[config.mk]
export PLATFORM = ihp-sg13g2
export DESIGN_NAME = i2c_target
export DESIGN_NICKNAME = d
export VERILOG_FILES = /design/src/rtl/i2c_target_pkg.sv /design/src/rtl/i2c_line_filter.sv /design/src/rtl/i2c_target.sv
export SDC_FILE = /design/constraint.sdc
export NUM_CORES = 1
export LEC_CHECK = 0
export BUFFER_PORTS_ARGS = -buffer_cell sg13g2_buf_4
export CAP_MARGIN = 20
export CORE_MARGIN = 30
export CORE_UTILIZATION = 49
export DETAILED_ROUTE_END_ITERATION = 7
export PLACE_DENSITY = 0.7
export REMOVE_ABC_BUFFERS = 1
export SKIP_LAST_GASP = 1
export SLEW_MARGIN = 40
export SYNTH_ARGS = -nofsm -noshare
export SYNTH_HDL_FRONTEND = slang
export SYNTH_HIERARCHICAL = 1
export SYNTH_SLANG_ARGS = --single-unit
[constraint.sdc]
create_clock -name clk -period 1.5 [get_ports clk]
set_input_delay 0.075 -clock clk [delete_from_list [all_inputs] [get_ports clk]]
set_output_delay 0.075 -clock clk [all_outputs]
set_load 0.01 [all_outputs]
[src/rtl/i2c_target_pkg.sv]
// Shared types and constants for the I2C register target.
package i2c_target_pkg;

    localparam int NUM_REGS = 4;
    localparam int PTR_W    = 2;

    typedef enum logic [3:0] {
        IDLE,
        ADDR,
        ADDR_ACK,
        PTR,
        PTR_ACK,
        WR_DATA,
        WR_ACK,
        RD_DATA,
        RD_ACK
    } state_t;

endpackage

[src/rtl/i2c_line_filter.sv]
// Two-flop synchroniser followed by a stability filter; the output only follows
// the pad after FILTER_LEN consecutive samples at the new level.
module i2c_line_filter #(
    parameter int FILTER_LEN = 3
) (
    input  logic i_clk,
    input  logic i_rstN,
    input  logic i_raw,
    output logic o_level
);

    localparam logic [2:0] CNT_MAX = 3'(FILTER_LEN - 1);

    logic [1:0] r_sync;
    logic [2:0] r_cnt;
    logic       r_level;

    // Resets to 1 so the bus looks idle until real levels have been accepted.
    always_ff @(posedge i_clk or negedge i_rstN) begin
        if (!i_rstN) begin
            r_sync  <= 2'b11;
            r_cnt   <= '0;
            r_level <= 1'b1;
        end else begin
            r_sync <= {r_sync[0], i_raw};
            if (r_sync[1] == r_level) begin
                r_cnt <= '0;
            end else if (r_cnt == CNT_MAX) begin
                r_level <= r_sync[1];
                r_cnt   <= '0;
            end else begin
                r_cnt <= r_cnt + 3'd1;
            end
        end
    end

    assign o_level = r_level;

endmodule

[src/rtl/i2c_target.sv]
// I2C target with a pointer register, three read/write control bytes and a
// read-only status byte. SCL is never driven; SDA is open-drain via SDA_OE.
module i2c_target
    import i2c_target_pkg::*;
#(
    parameter logic [6:0] I2C_ADDR   = 7'h42,
    parameter int         FILTER_LEN = 3
) (
    input  logic        clk,
    input  logic        RESET_N,
    input  logic        SCL_IN,
    input  logic        SDA_IN,
    output logic        SDA_OE,
    output logic [23:0] ctrl_out,
    input  logic [7:0]  status_in,
    output logic        wr_pulse
);

    state_t                      r_state;
    state_t                      w_nextState;
    logic                        w_scl;
    logic                        w_sda;
    logic                        r_sclPrev;
    logic                        r_sdaPrev;
    logic                        w_sclRise;
    logic                        w_sclFall;
    logic                        w_start;
    logic                        w_stop;
    logic [7:0]                  r_shift;
    logic [3:0]                  r_bitCnt;
    logic                        r_rw;
    logic                        r_mNack;
    logic [PTR_W-1:0]            r_ptr;
    logic [(NUM_REGS-1)*8-1:0]   r_ctrl;
    logic [7:0]                  r_txByte;
    logic [7:0]                  w_rdByte;
    logic [7:0]                  w_rxByte;
    logic                        r_sdaOe;
    logic                        w_oeNext;
    logic                        r_wrPulse;

    i2c_line_filter #(.FILTER_LEN(FILTER_LEN)) u_sclFilter (
        .i_clk   (clk),
        .i_rstN  (RESET_N),
        .i_raw   (SCL_IN),
        .o_level (w_scl)
    );

    i2c_line_filter #(.FILTER_LEN(FILTER_LEN)) u_sdaFilter (
        .i_clk   (clk),
        .i_rstN  (RESET_N),
        .i_raw   (SDA_IN),
        .o_level (w_sda)
    );

    assign w_sclRise = w_scl & ~r_sclPrev;
    assign w_sclFall = ~w_scl & r_sclPrev;
    assign w_start   = w_scl & r_sclPrev & r_sdaPrev & ~w_sda;
    assign w_stop    = w_scl & r_sclPrev & ~r_sdaPrev & w_sda;
    assign w_rxByte  = {r_shift[6:0], w_sda};

    always_comb begin
        case (r_ptr)
            2'd0:    w_rdByte = r_ctrl[7:0];
            2'd1:    w_rdByte = r_ctrl[15:8];
            2'd2:    w_rdByte = r_ctrl[23:16];
            default: w_rdByte = status_in;
        endcase
    end

    always_ff @(posedge clk or negedge RESET_N) begin
        if (!RESET_N) begin
            r_state <= IDLE;
            r_sdaOe <= 1'b0;
        end else begin
            r_state <= w_nextState;
            r_sdaOe <= w_oeNext;
        end
    end

    // Every state advances on an SCL falling edge, so SDA_OE only moves there.
    always_comb begin
        w_nextState = r_state;
        w_oeNext    = r_sdaOe;
        if (w_stop) begin
            w_nextState = IDLE;
            w_oeNext    = 1'b0;
        end else if (w_start) begin
            w_nextState = ADDR;
            w_oeNext    = 1'b0;
        end else if (w_sclFall) begin
            case (r_state)
                ADDR: begin
                    if (r_bitCnt == 4'd8) begin
                        if (r_shift[7:1] == I2C_ADDR) begin
                            w_nextState = ADDR_ACK;
                            w_oeNext    = 1'b1;
                        end else begin
                            w_nextState = IDLE;
                            w_oeNext    = 1'b0;
                        end
                    end
                end
                ADDR_ACK: begin
                    if (r_rw) begin
                        w_nextState = RD_DATA;
                        w_oeNext    = ~w_rdByte[7];
                    end else begin
                        w_nextState = PTR;
                        w_oeNext    = 1'b0;
                    end
                end
                PTR: begin
                    if (r_bitCnt == 4'd8) begin
                        if (r_shift[7:2] != 6'd0) begin
                            w_nextState = IDLE;
                            w_oeNext    = 1'b0;
                        end else begin
                            w_nextState = PTR_ACK;
                            w_oeNext    = 1'b1;
                        end
                    end
                end
                PTR_ACK, WR_ACK: begin
                    w_nextState = WR_DATA;
                    w_oeNext    = 1'b0;
                end
                WR_DATA: begin
                    if (r_bitCnt == 4'd8) begin
                        w_nextState = WR_ACK;
                        w_oeNext    = 1'b1;
                    end
                end
                RD_DATA: begin
                    if (r_bitCnt == 4'd8) begin
                        w_nextState = RD_ACK;
                        w_oeNext    = 1'b0;
                    end else begin
                        w_oeNext = ~r_txByte[6];
                    end
                end
                RD_ACK: begin
                    if (r_mNack) begin
                        w_nextState = IDLE;
                        w_oeNext    = 1'b0;
                    end else begin
                        w_nextState = RD_DATA;
                        w_oeNext    = ~w_rdByte[7];
                    end
                end
                default: ;
            endcase
        end
    end

    always_ff @(posedge clk or negedge RESET_N) begin
        if (!RESET_N) begin
            r_sclPrev <= 1'b1;
            r_sdaPrev <= 1'b1;
            r_shift   <= '0;
            r_bitCnt  <= '0;
            r_rw      <= 1'b0;
            r_mNack   <= 1'b0;
            r_ptr     <= '0;
            r_ctrl    <= '0;
            r_txByte  <= '0;
            r_wrPulse <= 1'b0;
        end else begin
            r_sclPrev <= w_scl;
            r_sdaPrev <= w_sda;
            r_wrPulse <= 1'b0;
            if (w_start || w_stop) begin
                r_bitCnt <= '0;
            end else if (w_sclRise) begin
                case (r_state)
                    ADDR, PTR, WR_DATA: begin
                        r_shift  <= w_rxByte;
                        r_bitCnt <= r_bitCnt + 4'd1;
                        // The top byte slot is read-only status, so writes there only advance ptr.
                        if (r_state == WR_DATA && r_bitCnt == 4'd7) begin
                            r_ptr <= r_ptr + PTR_W'(1);
                            case (r_ptr)
                                2'd0:    begin r_ctrl[7:0]   <= w_rxByte; r_wrPulse <= 1'b1; end
                                2'd1:    begin r_ctrl[15:8]  <= w_rxByte; r_wrPulse <= 1'b1; end
                                2'd2:    begin r_ctrl[23:16] <= w_rxByte; r_wrPulse <= 1'b1; end
                                default: ;
                            endcase
                        end
                    end
                    RD_DATA: r_bitCnt <= r_bitCnt + 4'd1;
                    RD_ACK: begin
                        r_mNack <= w_sda;
                        if (!w_sda) begin
                            r_ptr <= r_ptr + PTR_W'(1);
                        end
                    end
                    default: ;
                endcase
            end else if (w_sclFall) begin
                case (r_state)
                    ADDR: begin
                        if (r_bitCnt == 4'd8) begin
                            r_bitCnt <= '0;
                            r_rw     <= r_shift[0];
                        end
                    end
                    ADDR_ACK: begin
                        r_bitCnt <= '0;
                        if (r_rw) begin
                            r_txByte <= w_rdByte;
                        end
                    end
                    PTR: begin
                        if (r_bitCnt == 4'd8) begin
                            r_bitCnt <= '0;
                            if (r_shift[7:2] == 6'd0) begin
                                r_ptr <= r_shift[PTR_W-1:0];
                            end
                        end
                    end
                    WR_DATA: begin
                        if (r_bitCnt == 4'd8) begin
                            r_bitCnt <= '0;
                        end
                    end
                    RD_DATA: begin
                        if (r_bitCnt == 4'd8) begin
                            r_bitCnt <= '0;
                        end else begin
                            r_txByte <= {r_txByte[6:0], 1'b0};
                        end
                    end
                    RD_ACK: begin
                        if (!r_mNack) begin
                            r_txByte <= w_rdByte;
                        end
                    end
                    default: ;
                endcase
            end
        end
    end

    assign SDA_OE   = r_sdaOe;
    assign ctrl_out = r_ctrl;
    assign wr_pulse = r_wrPulse;

endmodule
[ihp-sg13g2_excerpts/config.mk]
# Some lines of ihp-sg13g2/config.mk
# The design's config.mk overrides what is set with ?=.
export DONT_USE_CELLS += \
sg13g2_lgcp_1 \
sg13g2_sighold \
sg13g2_slgcp_1 \
sg13g2_dfrbp_2
export IO_PLACER_V ?= Metal2
export IO_PLACER_H ?= Metal3
export MIN_ROUTING_LAYER    ?= Metal2
export MAX_ROUTING_LAYER    ?= Metal5
[ihp-sg13g2_excerpts/tech.lef]
# Some lines of ihp-sg13g2/lef/sg13g2_tech.lef
LAYER Metal2
  TYPE ROUTING ;
  DIRECTION VERTICAL ;
  PITCH 0.48 ;
  WIDTH 0.20 ;
END Metal2
LAYER Metal3
  TYPE ROUTING ;
  DIRECTION HORIZONTAL ;
  PITCH 0.42 ;
  WIDTH 0.20 ;
END Metal3
LAYER Metal4
  TYPE ROUTING ;
  DIRECTION VERTICAL ;
  PITCH 0.48 ;
  WIDTH 0.20 ;
END Metal4
LAYER Metal5
  TYPE ROUTING ;
  DIRECTION HORIZONTAL ;
  PITCH 0.42 ;
  WIDTH 0.20 ;
END Metal5
# Some lines of ihp-sg13g2/lef/sg13g2_stdcell.lef
SITE CoreSite
  CLASS CORE ;
  SIZE 0.48 BY 3.78 ;
END CoreSite
[ihp-sg13g2_excerpts/setRC.tcl]
# Some lines of ihp-sg13g2/setRC.tcl
# Resistance in kohm and capacitance in pF, per um of wire. Final timing uses extracted values instead.
set_layer_rc -layer Metal2 -resistance 2.53519E-03 -capacitance 1.69121E-04
set_layer_rc -layer Metal3 -resistance 1.54329E-03 -capacitance 1.82832E-04
set_layer_rc -layer Metal4 -resistance 6.31424E-04 -capacitance 1.66454E-04
set_layer_rc -layer Metal5 -resistance 6.84051E-04 -capacitance 8.57431E-05
set_wire_rc -signal -resistance 2.07259E-03 -capacitance 1.73072E-04
set_wire_rc -clock -resistance 2.48603E-03 -capacitance 1.44812E-04
[ihp-sg13g2_excerpts/cells.lib]
/* Excerpt of the cell library that the flow read, with its values unchanged. Cells: for some kinds
   of gate, the type with the most total area after synthesis of the first run. Some cells of the
   worst setup path after layout of the first run are included. Delay tables are given for some arcs
   of that path. Of an arc's conditions, only those that set its delay on the path are kept. Further
   tables are examples, with their first few index points only. Other cells, attributes and tables
   are omitted. */
/* ihp-sg13g2/lib/sg13g2_stdcell_typ_1p20V_25C.lib */
library (sg13g2_stdcell_typ_1p20V_25C) {
  delay_model : table_lookup;
  capacitive_load_unit (1,pf);
  leakage_power_unit : "1pW";
  time_unit : "1ns";
  voltage_unit : "1V";
  input_threshold_pct_fall : 50;
  input_threshold_pct_rise : 50;
  nom_temperature : 25;
  nom_voltage : 1.2;
  output_threshold_pct_fall : 50;
  output_threshold_pct_rise : 50;
  slew_lower_threshold_pct_fall : 20;
  slew_lower_threshold_pct_rise : 20;
  slew_upper_threshold_pct_fall : 80;
  slew_upper_threshold_pct_rise : 80;
  operating_conditions (sg13g2_stdcell_typ_1p20V_25C) {
    process : 1;
    temperature : 25;
    voltage : 1.2;
  }
  power_lut_template (POWER_7x7ds1) {
    variable_1 : input_transition_time;
    variable_2 : total_output_net_capacitance;
  }
  lu_table_template (TIMING_DELAY_7x7ds1) {
    variable_1 : input_net_transition;
    variable_2 : total_output_net_capacitance;
  }
  power_lut_template (passive_POWER_7x1ds1) {
    variable_1 : input_transition_time;
  }
  cell (sg13g2_a21oi_1) {
    area : 9.072;
    cell_leakage_power : 114.477;
    pin (Y) {
      direction : "output";
      function : "!((A1*A2)+B1)";
      max_capacitance : 0.3;
    }
    pin (A1) {
      direction : "input";
      capacitance : 0.00301392;
    }
    pin (A2) {
      direction : "input";
      capacitance : 0.00304949;
    }
    pin (B1) {
      direction : "input";
      capacitance : 0.00287829;
    }
  }
  cell (sg13g2_a221oi_1) {
    area : 14.5152;
    pin (Y) {
      direction : "output";
      function : "!((A1*A2)+(B1*B2)+C1)";
      max_capacitance : 0.3;
      timing () {
        related_pin : "B2";
        timing_sense : negative_unate;
        timing_type : combinational;
        when : "(A1 * !A2 * B1 * !C1)";
        cell_rise (TIMING_DELAY_7x7ds1) {
          index_1 ("0.0186, 0.0966, 0.174, 0.3294, 0.6408, 1.263, 2.5074");
          index_2 ("0.001, 0.0234, 0.039, 0.0648, 0.108, 0.18, 0.3");
          values ( \
            "0.107336, 0.3069, 0.444153, 0.670791, 1.05023, 1.68157, 2.73412", \
            "0.136267, 0.33759, 0.475176, 0.70241, 1.08132, 1.71433, 2.76564", \
            "0.157489, 0.364341, 0.502094, 0.729024, 1.10886, 1.74051, 2.79396", \
            "0.190059, 0.415989, 0.55627, 0.784059, 1.16386, 1.79589, 2.8489", \
            "0.23475, 0.5061, 0.657984, 0.894278, 1.27707, 1.90975, 2.9628", \
            "0.292029, 0.639331, 0.81966, 1.08393, 1.48967, 2.13348, 3.18669", \
            "0.375875, 0.83052, 1.06028, 1.38107, 1.84952, 2.54799, 3.6347" \
          );
        }
      }
    }
    pin (A1) {
      direction : "input";
      capacitance : 0.00296655;
    }
    pin (A2) {
      direction : "input";
      capacitance : 0.00300247;
    }
    pin (B1) {
      direction : "input";
      capacitance : 0.00292453;
    }
    pin (B2) {
      direction : "input";
      capacitance : 0.00302059;
    }
    pin (C1) {
      direction : "input";
      capacitance : 0.0028559;
    }
  }
  cell (sg13g2_dfrbpq_1) {
    area : 48.9888;
    cell_leakage_power : 510.516;
    pin (Q) {
      direction : "output";
      function : "IQ";
      max_capacitance : 0.3;
      timing () {
        related_pin : "CLK";
        timing_sense : non_unate;
        timing_type : rising_edge;
        cell_rise (TIMING_DELAY_7x7ds1) {
          index_1 ("0.0186, 0.0966, 0.174, 0.3294, 0.6408, 1.263, 2.5074");
          index_2 ("0.001, 0.0234, 0.039, 0.0648, 0.108, 0.18, 0.3");
          values ( \
            "0.156312, 0.221556, 0.264872, 0.336742, 0.456284, 0.655461, 0.98727", \
            "0.193883, 0.259702, 0.303134, 0.374646, 0.494267, 0.693571, 1.02603", \
            "0.219552, 0.28525, 0.328671, 0.400172, 0.519756, 0.718981, 1.05283", \
            "0.258003, 0.323679, 0.367198, 0.438686, 0.558207, 0.75734, 1.0894", \
            "0.313349, 0.378983, 0.422406, 0.494019, 0.613563, 0.812697, 1.14462", \
            "0.389671, 0.455303, 0.498808, 0.570266, 0.689911, 0.889149, 1.22102", \
            "0.492522, 0.55849, 0.601935, 0.673454, 0.793027, 0.992345, 1.32417" \
          );
        }
      }
    }
    pin (CLK) {
      direction : "input";
      capacitance : 0.00276968;
      internal_power () {
        rise_power (passive_POWER_7x1ds1) {
          index_1 ("0.0186, 0.0966");
          values ( \
            "0.0110468, 0.0106605" \
          );
        }
      }
    }
    pin (D) {
      direction : "input";
      capacitance : 0.00141962;
    }
    pin (RESET_B) {
      direction : "input";
      capacitance : 0.00508666;
    }
    ff (IQ,IQN) {
      clear : "RESET_B'";
      clocked_on : "CLK";
      next_state : "D";
    }
  }
  cell (sg13g2_mux2_1) {
    area : 18.144;
    cell_leakage_power : 246.339;
    pin (X) {
      direction : "output";
      function : "(!S*A0)+(S*A1)";
      max_capacitance : 0.3;
      internal_power () {
        related_pin : "S";
        rise_power (POWER_7x7ds1) {
          index_1 ("0.0186, 0.0966");
          index_2 ("0.001, 0.0234, 0.039");
          values ( \
            "0.00907677, 0.00945737, 0.00948487", \
            "0.00898543, 0.00934673, 0.00940513" \
          );
        }
      }
    }
    pin (A0) {
      direction : "input";
      capacitance : 0.00278055;
    }
    pin (A1) {
      direction : "input";
      capacitance : 0.00288461;
    }
    pin (S) {
      direction : "input";
      capacitance : 0.00505031;
    }
  }
  cell (sg13g2_nor3_1) {
    area : 9.072;
    cell_leakage_power : 95.0841;
    pin (Y) {
      direction : "output";
      function : "!(A+B+C)";
      max_capacitance : 0.3;
      timing () {
        related_pin : "A";
        timing_sense : negative_unate;
        timing_type : combinational;
        cell_fall (TIMING_DELAY_7x7ds1) {
          index_1 ("0.0186, 0.0966, 0.174, 0.3294, 0.6408, 1.263, 2.5074");
          index_2 ("0.001, 0.0234, 0.039, 0.0648, 0.108, 0.18, 0.3");
          values ( \
            "0.0278029, 0.0786997, 0.112268, 0.167292, 0.258999, 0.411497, 0.665395", \
            "0.0590057, 0.125673, 0.161481, 0.217407, 0.309087, 0.461483, 0.715203", \
            "0.0774816, 0.161785, 0.203353, 0.263944, 0.358093, 0.510699, 0.764345", \
            "0.102843, 0.216692, 0.26917, 0.342482, 0.448096, 0.60715, 0.861856", \
            "0.136892, 0.296937, 0.368279, 0.46441, 0.595926, 0.780998, 1.05418", \
            "0.17963, 0.408639, 0.510187, 0.642554, 0.821055, 1.05737, 1.38524", \
            "0.229591, 0.550907, 0.699447, 0.892119, 1.14014, 1.46802, 1.89721" \
          );
        }
      }
    }
    pin (A) {
      direction : "input";
      capacitance : 0.00301098;
    }
    pin (B) {
      direction : "input";
      capacitance : 0.00302226;
    }
    pin (C) {
      direction : "input";
      capacitance : 0.00289876;
    }
  }
  cell (sg13g2_o21ai_1) {
    area : 9.072;
    cell_leakage_power : 126.64;
    pin (Y) {
      direction : "output";
      function : "!((A1+A2)*B1)";
      max_capacitance : 0.3;
    }
    pin (A1) {
      direction : "input";
      capacitance : 0.00337155;
    }
    pin (A2) {
      direction : "input";
      capacitance : 0.0033406;
    }
    pin (B1) {
      direction : "input";
      capacitance : 0.00320963;
    }
  }
}
Word level (Yosys, flattened, before mapping)
Index checks and enable logic that the tools add are counted.
Storage, ports and cells
  flip-flop bits (word level): 67
  bits of input ports: 12
  word-level logic and storage cells: 153
Cells by class
  add/subtract/negate cells: 4
  eq/ne operators: 30
  multiplexer cells: 52
  bitwise gates (word level): 17
  reduce and logical (&&, ||, !) cells: 30
Operator list (count)
  $mux 4: 12
  $pmux 4 s7: 1
  $reduce_and 5->1: 5
  $pmux 8 s3: 1
  $mux 3: 7
  $mux 7: 3
  $pmux 7 s3: 1
  $eq 4x3->1 const B: 5
  $mux 1: 16
  $mux 2: 8
  $ne 4x4->1 const B: 4
  $not 1->1: 10
  $reduce_bool 3->1: 3
  $reduce_bool 9->1: 1
  $eq 4x2->1 const B: 2
  $eq 4x4->1 const B: 2
  $pmux 4 s2: 1
  $reduce_and 8->1: 1
  $reduce_bool 2->1: 4
  $and 1x1->1: 7
  $eq 7x7->1 const B: 1
  $pmux 1 s7: 1
  $reduce_and 7->1: 1
  $add 3x1->3 const B: 2
  other kinds (26): 34

Longest topological paths before layout
Gate-level depths: netlist of the first run.
  depth in word-level cells: 8
  mapped depth: 7

By module
Netlist of the first run, hierarchy kept.
By module, submodules not included
  i2c_target: times used 1, cells an instance 261, area each 5228.9 µm², sequential area each 2694.4 µm²
  i2c_line_filter: times used 2, cells an instance 19, area each 433.6 µm², sequential area each 293.9 µm²

Worst setup path after synthesis of the first run
No wires, ideal clock.
  kind: flip-flop to flip-flop
  start point: reg r_bitCnt[0]
  end point: reg r_ctrl[0], in the netlist ctrl_out[0]
  library setup time: 0.122 ns
  arrival time: 1.046 ns
  data required time: 1.378 ns
  path slack: 0.331 ns
  stages on the path, launching flop included: 6
  period minus slack after synthesis: 1.169 ns
  cells stage by stage: dfrbpq_1 > nand3_1 > nor4_2 > nand2_2 > nor3_2 > mux2_1
On the way
  longest elaborated chain between the ends: 3
RTL lines
  start, declared: line i2c_target.sv:30  | logic [3:0] r_bitCnt;
  start signal, assigned: line i2c_target.sv:178  | r_bitCnt <= r_bitCnt + 4'd1;
  start signal, assigned: line i2c_target.sv:190  | RD_DATA: r_bitCnt <= r_bitCnt + 4'd1;
  $eq 4x3->1: line i2c_target.sv:180  | if (r_state == WR_DATA && r_bitCnt == 4'd7) begin
  $logic_and 1x1->1: line i2c_target.sv:180
  $reduce_and 5->1 (no line)
  end signal, assigned: line i2c_target.sv:165  | r_ctrl <= '0;
  end signal, assigned: line i2c_target.sv:183  | 2'd0: begin r_ctrl[7:0] <= w_rxByte; r_wrPulse <= 1'b1; end
  end, declared: line i2c_target.sv:34  | logic [(NUM_REGS-1)*8-1:0] r_ctrl;
Every way passes these cells.
A chain may end at the register's enable or synchronous reset.

Final worst setup path of the first run
  start point: reg r_state[0]
  end point: reg r_sdaOe, in the netlist SDA_OE
On the way
  longest elaborated chain between the ends: 6
  elaborated cells between the ends (all ways): 18
  those cells by class: eq/ne: 11; mux: 4; reduce/logical: 3
RTL lines
  start, declared: line i2c_target.sv:19  | state_t r_state;
  start signal, assigned: line i2c_target.sv:76  | r_state <= w_nextState;
  $eq 4x3->1: line i2c_target.sv:92  | case (r_state)
  $reduce_or 2->1: line i2c_target.sv:92
  $pmux 1 s7: line i2c_target.sv:92
  $mux 1: line i2c_target.sv:91  | end else if (w_sclFall) begin
  $mux 1: line i2c_target.sv:88  | end else if (w_start) begin
  $mux 1: line i2c_target.sv:85  | if (w_stop) begin
  end signal, assigned: line i2c_target.sv:77  | r_sdaOe <= w_oeNext;
  end, declared: line i2c_target.sv:38  | logic r_sdaOe;
Parallel ways exist; a longest one is shown, timed or not. The select of a mux whose other input is x is not followed.

The excerpt's cells in the synthesized netlist of the first run
Cells by type
  dfrbpq_1: count 67, total area 3282.2 µm²
  mux2_1: count 47, total area 852.8 µm²
  o21ai_1: count 23, total area 208.7 µm²
  a21oi_1: count 12, total area 108.9 µm²
  nor3_1: count 12, total area 108.9 µm²
  a221oi_1: count 2, total area 29.0 µm²
  types not in the excerpt (28): count 136, total area 1505.8 µm²
  total: count 299, total area 6096.2 µm²

Cell delays on the worst setup path of the routed design of the first run
With extracted wires. A load is pins plus wire; the timer also models wire resistance, so a delay can differ from the table's value at that load.
Launch
  kind: flip-flop to flip-flop
  launch clock arrival: 0.3330 ns
Arc by arc
  dfrbpq_1: pins CLK->Q, edges rise->rise, input wire delay 0.0000 ns, input slew 0.0320 ns, load capacitance 0.0220 pF, cell delay 0.2240 ns, output arrival 0.5570 ns
  buf_1: pins A->X, edges rise->rise, input wire delay 0.0002 ns, input slew 0.0965 ns, load capacitance 0.0369 pF, cell delay 0.1865 ns, output arrival 0.7436 ns
  or2_1: pins B->X, edges rise->rise, input wire delay 0.0007 ns, input slew 0.1560 ns, load capacitance 0.0222 pF, cell delay 0.1661 ns, output arrival 0.9104 ns
  nor2_1: pins A->Y, edges rise->fall, input wire delay 0.0002 ns, input slew 0.0982 ns, load capacitance 0.0137 pF, cell delay 0.0927 ns, output arrival 1.0033 ns
  a221oi_1: pins A2->Y, edges fall->rise, input wire delay 0.0001 ns, input slew 0.0655 ns, load capacitance 0.0199 pF, cell delay 0.3055 ns, output arrival 1.3088 ns
  nor3_1: pins A->Y, edges rise->fall, input wire delay 0.0003 ns, input slew 0.3032 ns, load capacitance 0.0047 pF, cell delay 0.1164 ns, output arrival 1.4255 ns
  a221oi_1: pins B2->Y, edges fall->rise, input wire delay 0.0000 ns, input slew 0.0795 ns, load capacitance 0.0018 pF, cell delay 0.1374 ns, output arrival 1.5630 ns
End of the path
  arrival time: 1.5630 ns
  data required time: 1.6930 ns
  path slack: 0.1300 ns

==> impl_metrics.csv, run 1 <==
group,metric,value,unit
cells_and_area,finalCoreUtilization,60.0,%
floorplan,start_util,50.2,%
route,drt_wl_total,11.2,mm
yosys,avgSynthCellArea,20.4,um^2
run,drv_cap,0,
yosys,synth_top_area_share,53.8,%
cells_and_area,nets,389,
sta,whs,0.195,ns
cts,cts_setup_buffers,0,
yosys,netlist_instances,299,
floorplan,core-area,12200,um^2
critical_path,crit_top_cell,"a221oi_1",
route,drt-pass1-iter-count,4,
yosys,synthTopCellsByArea,"dfrbpq_1, mux2_1, mux4_1, o21ai_1, a21oi_1",
yosys,synth_seq_area_share,53.8,%
floorplan,die_h,172,um
floorplan,die_w,172,um
cells_and_area,diodes,0,
yosys,synth.cells.most_frequent,"dfrbpq_1, mux2_1, o21ai_1, inv_1",
yosys,synth_area,6100,um^2
sta,setup_slack,0.130,ns
critical_path,max_stage_delay,0.31,ns
global_route,grt.overflow.total,0,
power,power_leakage,0.355,uW
sta,tightest_slew,0.326,ns
sta,fmax,730,MHz
cts,numCtsBuffers,17,
sta,finalCritPeriodShare,91.3,%
hold_path,min_path_type,"reg2reg",
route,viasPerCell,6.63,
cells_and_area,finalNonFillerCells,388,
global_route,grt_pass1_vias,2670,
global_route,grt_use_total,5.47,%
sta,drv_fanout,1,
cts,cts_tree,"done",
cts,cts_max_level,4,
place,dp_cells,355,
cells_and_area,syn_to_final_growth,19.6,%
sta,rsz0062_at_grt,"no",
cells_and_area,multi_input_area,2630,um^2
place,preCtsSetupSlack,0.149,ns
sta,hold_viol,0,
cts,cts_hold_buf,3,
sta,skew,0.00386,ns
cells_and_area,final-seq-area,3280,um^2
floorplan,n_tap_cell,0,
cells_and_area,n_fill_cell,618,
place,routabilityCongestion,0.487,
cells_and_area,drive_above_1_share,18.3,%
status,violations,"max-fanout violations",
yosys,synthFlopType,"dfrbpq_1",
cts,clkSlewWorstSetupHoldPaths,0.03,ns
power,peakVddDrop,23700,uV
yosys,yosysWarnings,5,
power,powerDensity,702,nW/um^2
route,ant_nets,0,
critical_path,cp_slowest_cell,"a221oi_1",
global_route,grt_pass1_wl,17.8,mm
place,io_buffers,37,
yosys,yosysMostFrequentCell,"dfrbpq_1",
critical_path,crit_type,"reg2reg",
status,status,"complete, but fails checks",
sta,slew_headroom,87.0,%
cts,ctsResizeCount,0,
place,dp_hpwl,8.63,mm
yosys,synthDistinctLibCells,34,
critical_path,end_kind,"register",
critical_path,critPathMaxFanout,8,
sta,slew_viol_final,0,
floorplan,rows,29,
sta,setup_viol,0,
route,drtIter0Drc,141,
cts,clkSinkCount,67,
route,dr_total_vias,2571,
global_route,grt_max_degree,17,
yosys,ys_seq_elements,67,
cts,cts_buffer_depth,2,
critical_path,cp-start-kind,"register",
sta,min_period,1.37,ns
floorplan,io_pins,38,
global_route,antenna_found_initial,0,
critical_path,arrival,1.56,ns
route,drcViolationCount,0,
critical_path,worstPathRequired,1.69,ns
yosys,synth_area_leader_cell,"dfrbpq_1",
critical_path,crit_chain,"buf_1, or2_1, nor2_1, a221oi_1, nor3_1, a221oi_1",
sta,setup_tns,0,ns
floorplan,dieArea,29400,um^2
route,wl_per_cell,28.9,um
cts,clockRootBuffer,"buf_4",
cts,insertion_delay,0.33,ns
==> where the power goes <==
part	switching (uW)	internal (uW)
sequential	188	2750
combinational	459	363
clock	525	829
total	1170	3940
==> routing by layer <==
layer   part of all wire, %  vias to the layer above  wire, um  global-route usage, %
Metal5                 0.30                        -        34                      0
Metal4                  2.1                        6       235                 0.0308
Metal3                   43                       59      4850                   8.64
Metal2                   54                     1206      6110                   13.8
Metal1                    -                     1300         -                      -
==> registers in the layout (all words and copies together), names as in the netlist <==
| signal | flops |
|---|---|
| SDA_OE | 1 |
| ctrl_out | 24 |
| r_bitCnt | 4 |
| r_mNack | 1 |
| r_ptr | 2 |
| r_rw | 1 |
| r_sclPrev | 1 |
| r_sdaPrev | 1 |
| r_shift | 8 |
| r_state | 4 |
| r_txByte | 7 |
| u_sclFilter/o_level | 1 |
| u_sclFilter/r_cnt | 3 |
| u_sclFilter/r_sync | 2 |
| u_sdaFilter/o_level | 1 |
| u_sdaFilter/r_cnt | 3 |
| u_sdaFilter/r_sync | 2 |
| wr_pulse | 1 |
==> area by class of cell <==
class	instances	share of cell area [%]
Clock buffer	17	5.38
Clock inverter	13	0.971
Inverter	16	1.19
Multi-Input combinational cell	205	36.1
Sequential cell	67	45.0
Timing Repair Buffer	70	11.3
==> cells by family (layout without fill, tap and decap cells) <==
kind of cell / after synthesis / count (layout) / synth area share, %
AOI/OAI and AO/OA: 47 / 47 / 7.65
xor gates and xnor gates: 5 / 5 / 1.19
buffers and inverters: 27 / 116 / 2.95
DFF: 67 / 67 / 53.8
muxes: 55 / 55 / 19.0
and+or+nand+nor: 98 / 98 / 15.4
==> metrics by stage <==
step                total power [uW]  instance area (um^2)
floorplan                       3490                  6000
global placement                3760                  6780
detailed placement              3780                  6780
CTS                             5130                  7290
global route                    5320                  7290
finish                          5120                  7290
==> final timing paths <==
path	startpoint	cells past startpoint	slack, ns	to
setup / recovery	r_state[0]	6	0.13	SDA_OE
hold / removal	u_sclFilter/r_sync[0]	0	0.19	u_sclFilter/r_sync[1]
setup reg to reg	r_state[0]	6	0.13	SDA_OE
hold reg to reg	u_sclFilter/r_sync[0]	0	0.19	u_sclFilter/r_sync[1]
max in group asynchronous	RESET_N	4	0.66	r_rw
min in group asynchronous	RESET_N	2	0.30	r_sclPrev
==> placed cells by master, fill, tap and decap left out, drive strengths merged <==
cell | netlist | layout
dfrbpq | 67 | 67
a22oi | 5 | 5
or3 | 2 | 2
nand3b | 4 | 4
xnor2 | 2 | 2
nand3 | 7 | 7
buf | 11 | 84
a21oi | 13 | 13
nor3 | 13 | 13
a221oi | 2 | 2
mux2 | 47 | 47
a21o | 4 | 4
or4 | 3 | 3
nor2b | 13 | 13
nand4 | 1 | 1
xor2 | 3 | 3
inv | 16 | 29
o21ai | 23 | 23
mux4 | 8 | 8
nand2b | 11 | 11
and2 | 4 | 4
nand2 | 16 | 16
nor2 | 15 | 15
dlygate4sd3 | 0 | 3
or2 | 5 | 5
nor4 | 4 | 4
==> critical path, delay by kind of cell (launching register included) <==
| family | cells | cell delay (ns) |
|---|---|---|
| AO/OA/AOI/OAI | 2 | 0.45 |
| buffers and inverters | 1 | 0.19 |
| AND/OR/NAND/NOR | 3 | 0.38 |
| flip-flops | 1 | 0.22 |
Power figures use the tool's default switching activity.
==> run 2: changes to the inputs <==
--- a/config.mk
+++ b/config.mk
@@ -8,9 +8,8 @@
 export BUFFER_PORTS_ARGS = -buffer_cell sg13g2_buf_4
 export CAP_MARGIN = 20
 export CORE_MARGIN = 30
-export CORE_UTILIZATION = 49
+export CORE_UTILIZATION = 40
 export DETAILED_ROUTE_END_ITERATION = 7
-export PLACE_DENSITY = 0.7
 export REMOVE_ABC_BUFFERS = 1
 export SKIP_LAST_GASP = 1
 export SLEW_MARGIN = 40
==> run 2 against run 1 <==
The run still ends with max-fanout violations unresolved. Setup slack better by 0.028 ns. Critical path depth stayed put. Die area is 14% higher. Wire length is 0.28% lower. Clock skew is 0.00054 ns higher. Global-route usage is 0.89 points lower. First-iteration DRC count is 11% lower. Sequential share of layout area is 0.067 points higher. Count of clock-buffer cells in the layout stayed put. Critical path type unchanged. Critical endpoint unchanged.
==> impl_metrics.csv, run 2 (same netlist as run 1, synthesis figures left out) <==
group,metric,value,unit
status,status,"complete, but fails checks",
status,violations,"max-fanout violations",
global_route,antenna_found_initial,0,
cells_and_area,final_common_cell,"dfrbpq_1",
route,drt-pass1-iter-count,4,
power,peakVddDrop,16800,uV
critical_path,worstPathRequired,1.69,ns
sta,skew,0.00440,ns
sta,min_period,1.34,ns
route,ant_nets,0,
route,wl_metal3,5.02,mm
cts,numCtsBuffers,17,
route,drt_wl_total,11.2,mm
cts,cts_max_level,4,
cells_and_area,syn_to_final_growth,19.4,%
cts,cts_buffer_depth,2,
power,powerDensity,703,nW/um^2
sta,setup_viol,0,
floorplan,dieArea,33700,um^2
route,viasPerCell,6.34,
sta,rsz0062_at_grt,"no",
global_route,grt_use_total,4.58,%
critical_path,crit_type,"reg2reg",
place,dp_cells,355,
global_route,grt.overflow.total,0,
run,drv_cap,0,
route,metal2_length,6.05,mm
cts,clockRootBuffer,"buf_4",
critical_path,cp-start-kind,"register",
cells_and_area,nets,389,
cts,cts_tree,"done",
hold_path,min_path_type,"reg2reg",
cells_and_area,drive_above_1_share,18.3,%
critical_path,end_kind,"register",
cts,clkSinkCount,67,
sta,setup_tns,0,ns
floorplan,rows,32,
route,metal4_length,124,um
power,power_leakage,0.524,uW
place,placed_area,6770,um^2
cts,clkSlewWorstSetupHoldPaths,0.03,ns
critical_path,arrival,1.53,ns
critical_path,critPathMaxFanout,6,
sta,finalCritPeriodShare,89.4,%
cells_and_area,diodes,0,
route,dr_total_vias,2461,
cells_and_area,largest_reg_flops,24,
global_route,grt_max_degree,17,
cts,insertion_delay,0.33,ns
cells_and_area,layout_common_cells,"dfrbpq_1, mux2_1, buf_4",
floorplan,core-area,14900,um^2
cells_and_area,finalNonFillerCells,388,
route,wl_per_cell,28.9,um
sta,whs,0.193,ns
floorplan,io_pins,38,
place,routabilityCongestion,0.492,
route,drcViolationCount,0,
cells_and_area,stdcell_area,7280,um^2
sta,slew_viol_final,0,
route,drtIter0Drc,126,
global_route,grt_pass1_vias,2608,
floorplan,die_w,183,um
sta,hold_viol,0,
place,io_buffers,37,
sta,slew_headroom,83.7,%
place,dp_hpwl,8.65,mm
sta,drv_fanout,1,
floorplan,n_tap_cell,0,
floorplan,die_h,183,um
sta,tightest_slew,0.410,ns
global_route,grt_pass1_wl,17.4,mm
sta,fmax,745,MHz
floorplan,start_util,41.0,%
run 2: changes by cell type in the layout (fill, tap and decap cells not counted):
cell and delta:
buf_2 +2, buf_4 -2
run 2: stage by stage:
stage               total power (uW)  utilization (%)  worst slack, ns
global route                    5310             49.0           0.0754
floorplan                       3490                -            0.139
finish                          5120             49.0            0.158
detailed placement              3770             45.5            0.187
CTS                             5140             49.0            0.181
global placement                3760             45.5            0.190
run 2: metal layers:
layer,vias to the layer above,share of wire [%],global-route usage (%)
Metal1,1294,-,-
Metal2,1139,54,11.3
Metal3,28,45,7.48
Metal4,0,1.1,0
Metal5,-,0,0
run 2: worst max-delay path, cell delays in order (launching register included):
cell and delay [ns]:
dfrbpq_1 0.23, buf_1 0.15, or2_1 0.16, nor2_1 0.09, a221oi_1 0.31, nor3_1 0.12
a221oi_1 0.14
run 2: area by class of cell:
cell class                      count  area (um^2)
Clock inverter                     13         70.8
Clock buffer                       17          392
Fill cell                         824         7580
Inverter                           16         87.1
Sequential cell                    67         3280
Timing Repair Buffer               70          813
Multi-Input combinational cell    205         2630
run 2: final timing paths:
check,start,slack [ns],cells past startpoint,end
min in group asynchronous,RESET_N,0.31,2,u_sclFilter/r_sync[1]
max in group asynchronous,RESET_N,0.65,4,r_txByte[1]
worst max register to register,r_state[2],0.16,6,SDA_OE
worst min-delay path,u_sclFilter/r_sync[0],0.19,0,u_sclFilter/r_sync[1]
worst min register to register,u_sclFilter/r_sync[0],0.19,0,u_sclFilter/r_sync[1]
worst max-delay path,r_state[2],0.16,6,SDA_OE
run 2: what timing repair did:
| item | CTS | global route |
|---|---|---|
| setup buffers | 0 | 0 |
| gates resized for setup | 0 | 0 |
| hold buffers | 3 | 0 |
| endpoints found under the hold margin | 4 | 0 |
run 2: report_power, final:
group	switching, uW	internal (uW)
Combinational	457	361
Clock	534	829
Sequential	189	2750
==> run 3: changes to the inputs <==
--- a/config.mk
+++ b/config.mk
@@ -6,10 +6,12 @@
 export NUM_CORES = 1
 export LEC_CHECK = 0
 export BUFFER_PORTS_ARGS = -buffer_cell sg13g2_buf_4
-export CAP_MARGIN = 20
+export CAP_MARGIN = 0
 export CORE_MARGIN = 30
 export CORE_UTILIZATION = 40
+export CTS_CLUSTER_SIZE = 7
 export DETAILED_ROUTE_END_ITERATION = 7
+export GPL_TIMING_DRIVEN = 0
 export REMOVE_ABC_BUFFERS = 1
 export SKIP_LAST_GASP = 1
 export SLEW_MARGIN = 40
==> run 3 against run 2 <==
The flow still finishes with violations (max-fanout violations). Global-route usage up 0.34 points. Combinational power down 2%. Clock power about the same. Core utilization up 0.35 points. Critical path type unchanged. Largest cell class unchanged.
==> impl_metrics.csv, run 3 (same netlist as run 1, synthesis figures left out) <==
group,metric,value,unit
power,powerDensity,695,nW/um^2
sta,slew_viol_final,0,
cells_and_area,layout_common_cells,"dfrbpq_1, mux2_1, buf_4",
critical_path,r2r_setup_slack,0.05,ns
cts,cts_max_level,4,
cells_and_area,final_common_cell,"dfrbpq_1",
global_route,grt_pass1_wl,18.4,mm
sta,setup_viol,0,
power,peakVddDrop,9260,uV
floorplan,core-area,14900,um^2
sta,fmax,689,MHz
cts,clockRootBuffer,"buf_4",
critical_path,arrival,1.67,ns
cells_and_area,n_fill_cell,826,
cells_and_area,final-seq-area,3280,um^2
hold_path,min_path_type,"in2async",
critical_path,worstPathRequired,1.72,ns
route,wl_per_cell,30.3,um
cells_and_area,stdcell_area,7330,um^2
power,clkPwrFrac,26.5,%
critical_path,crit_type,"reg2reg",
route,drtIter0Drc,117,
critical_path,reg2reg_from,"r_state[3]",
floorplan,n_tap_cell,0,
global_route,antenna_found_initial,0,
power,p_sw_share,22.9,%
place,routabilityCongestion,0.490,
global_route,grt_pass1_vias,2622,
cells_and_area,drive_above_1_share,18.8,%
sta,min_period,1.45,ns
power,p_int,3930,uW
sta,setup_tns,0,ns
sta,hold_viol,0,
power,switching_power,1170,uW
route,drcViolationCount,0,
cells_and_area,syn_to_final_growth,20.3,%
power,power_leakage,0.521,uW
cells_and_area,largest_reg_flops,24,
cts,clkSinkCount,67,
critical_path,rr_worst_depth,8,
floorplan,dieArea,33700,um^2
place,dp_hpwl,8.63,mm
sta,tightest_slew,0.437,ns
cts,clkSlewWorstSetupHoldPaths,0.03,ns
floorplan,die_h,183,um
floorplan,rows,32,
global_route,grt_max_degree,17,
floorplan,die_w,183,um
sta,drv_fanout,1,
route,ant_nets,0,
global_route,grt.overflow.total,0,
place,dp_cells,348,
cts,numCtsBuffers,17,
run,drv_cap,0,
power,p_seq_share,57.7,%
route,viasPerCell,6.48,
cells_and_area,nets,390,
cells_and_area,multi_input_area,2630,um^2
critical_path,r2r-end,"ctrl_out[0]",
critical_path,end_kind,"register",
place,placed_area,6710,um^2
global_route,grt_use_total,4.92,%
status,violations,"max-fanout violations",
critical_path,critPathMaxFanout,8,
cts,cts_tree,"done",
status,status,"complete, but fails checks",
floorplan,io_pins,38,
cells_and_area,diodes,0,
place,io_buffers,37,
route,drt_wl_total,11.8,mm
sta,slew_headroom,82.6,%
cts,cts_buffer_depth,2,
critical_path,cp-start-kind,"register",
route,drt-pass1-iter-count,4,
sta,skew,0.00503,ns
power,combPwrFrac,15.8,%
cells_and_area,finalNonFillerCells,389,
cts,insertion_delay,0.34,ns
route,dr_total_vias,2520,
sta,finalCritPeriodShare,96.7,%
floorplan,start_util,41.0,%
[run 3: cell types whose count changed in the layout (fill, tap and decap cells not counted)]
cell / before / now
buf_2: 5 / 1
buf_4: 38 / 42
buf_8: 16 / 18
dlygate4sd3_1: 3 / 2
[run 3: routing by layer]
metal	vias up	global-route usage, %	routed length (um)
Metal1	1296	-	-
Metal2	1178	12.7	6550
Metal3	46	7.59	5000
Metal4	0	0	244
Metal5	-	0	0
[run 3: worst max-delay path, cell delays in order, from the launching register on]
cell      delay, ns
dfrbpq_1       0.19
buf_1          0.14
nand2b_2       0.18
nor4_2         0.21
buf_1          0.14
nand2_2        0.07
nor3_2         0.12
buf_8          0.12
mux2_1         0.16
[run 3: cell type report]
cell class                      instances  share of cell area (%)
Clock inverter                         13                   0.965
Clock buffer                           17                    5.35
Sequential cell                        67                    44.8
Inverter                               16                    1.19
Multi-Input combinational cell        205                    35.9
Timing Repair Buffer                   71                    11.8
[run 3: power by group through the flow]
stage | clock, uW | sequential [uW] | combinational [uW]
global placement | 0 | 2980 | 716
global route | 1460 | 2970 | 882
finish | 1350 | 2940 | 805
floorplan | 0 | 2920 | 571
CTS | 1370 | 2940 | 792
detailed placement | 0 | 2970 | 787
[run 3: timing repair]
| item | in CTS | in global routing |
|---|---|---|
| resized for setup | 1 | 1 |
| pin swaps | 2 | 1 |
| setup buffers | 6 | 3 |
| hold buffers | 2 | 0 |
| endpoints found under the hold margin | 2 | 0 |
| setup endpoints to repair | 31 | 25 |
[run 3: worst max-delay path by stage]
stage | cells past startpoint | startpoint | endpoint
2_1_floorplan | 5 | r_state[3] | ctrl_out[16]
3_3_place_gp | 5 | r_state[0] | ctrl_out[14]
3_5_place_dp | 6 | r_state[3] | ctrl_out[13]
4_1_cts | 7 | r_state[3] | ctrl_out[11]
5_1_grt | 8 | r_state[3] | ctrl_out[0]
6_report | 8 | r_state[3] | ctrl_out[0]
[run 3: through the flow]
stage	setup slack, ns	hold slack, ns	power (uW)	util (%)
after floorplan	0.139	0.126	3490	-
after global placement	-0.308	0.185	3700	44.0
after detailed placement	-0.348	0.187	3750	45.1
after CTS	0.0490	0.179	5110	49.1
after global routing	-0.0404	0.175	5310	49.3
final	0.0490	0.156	5100	49.3
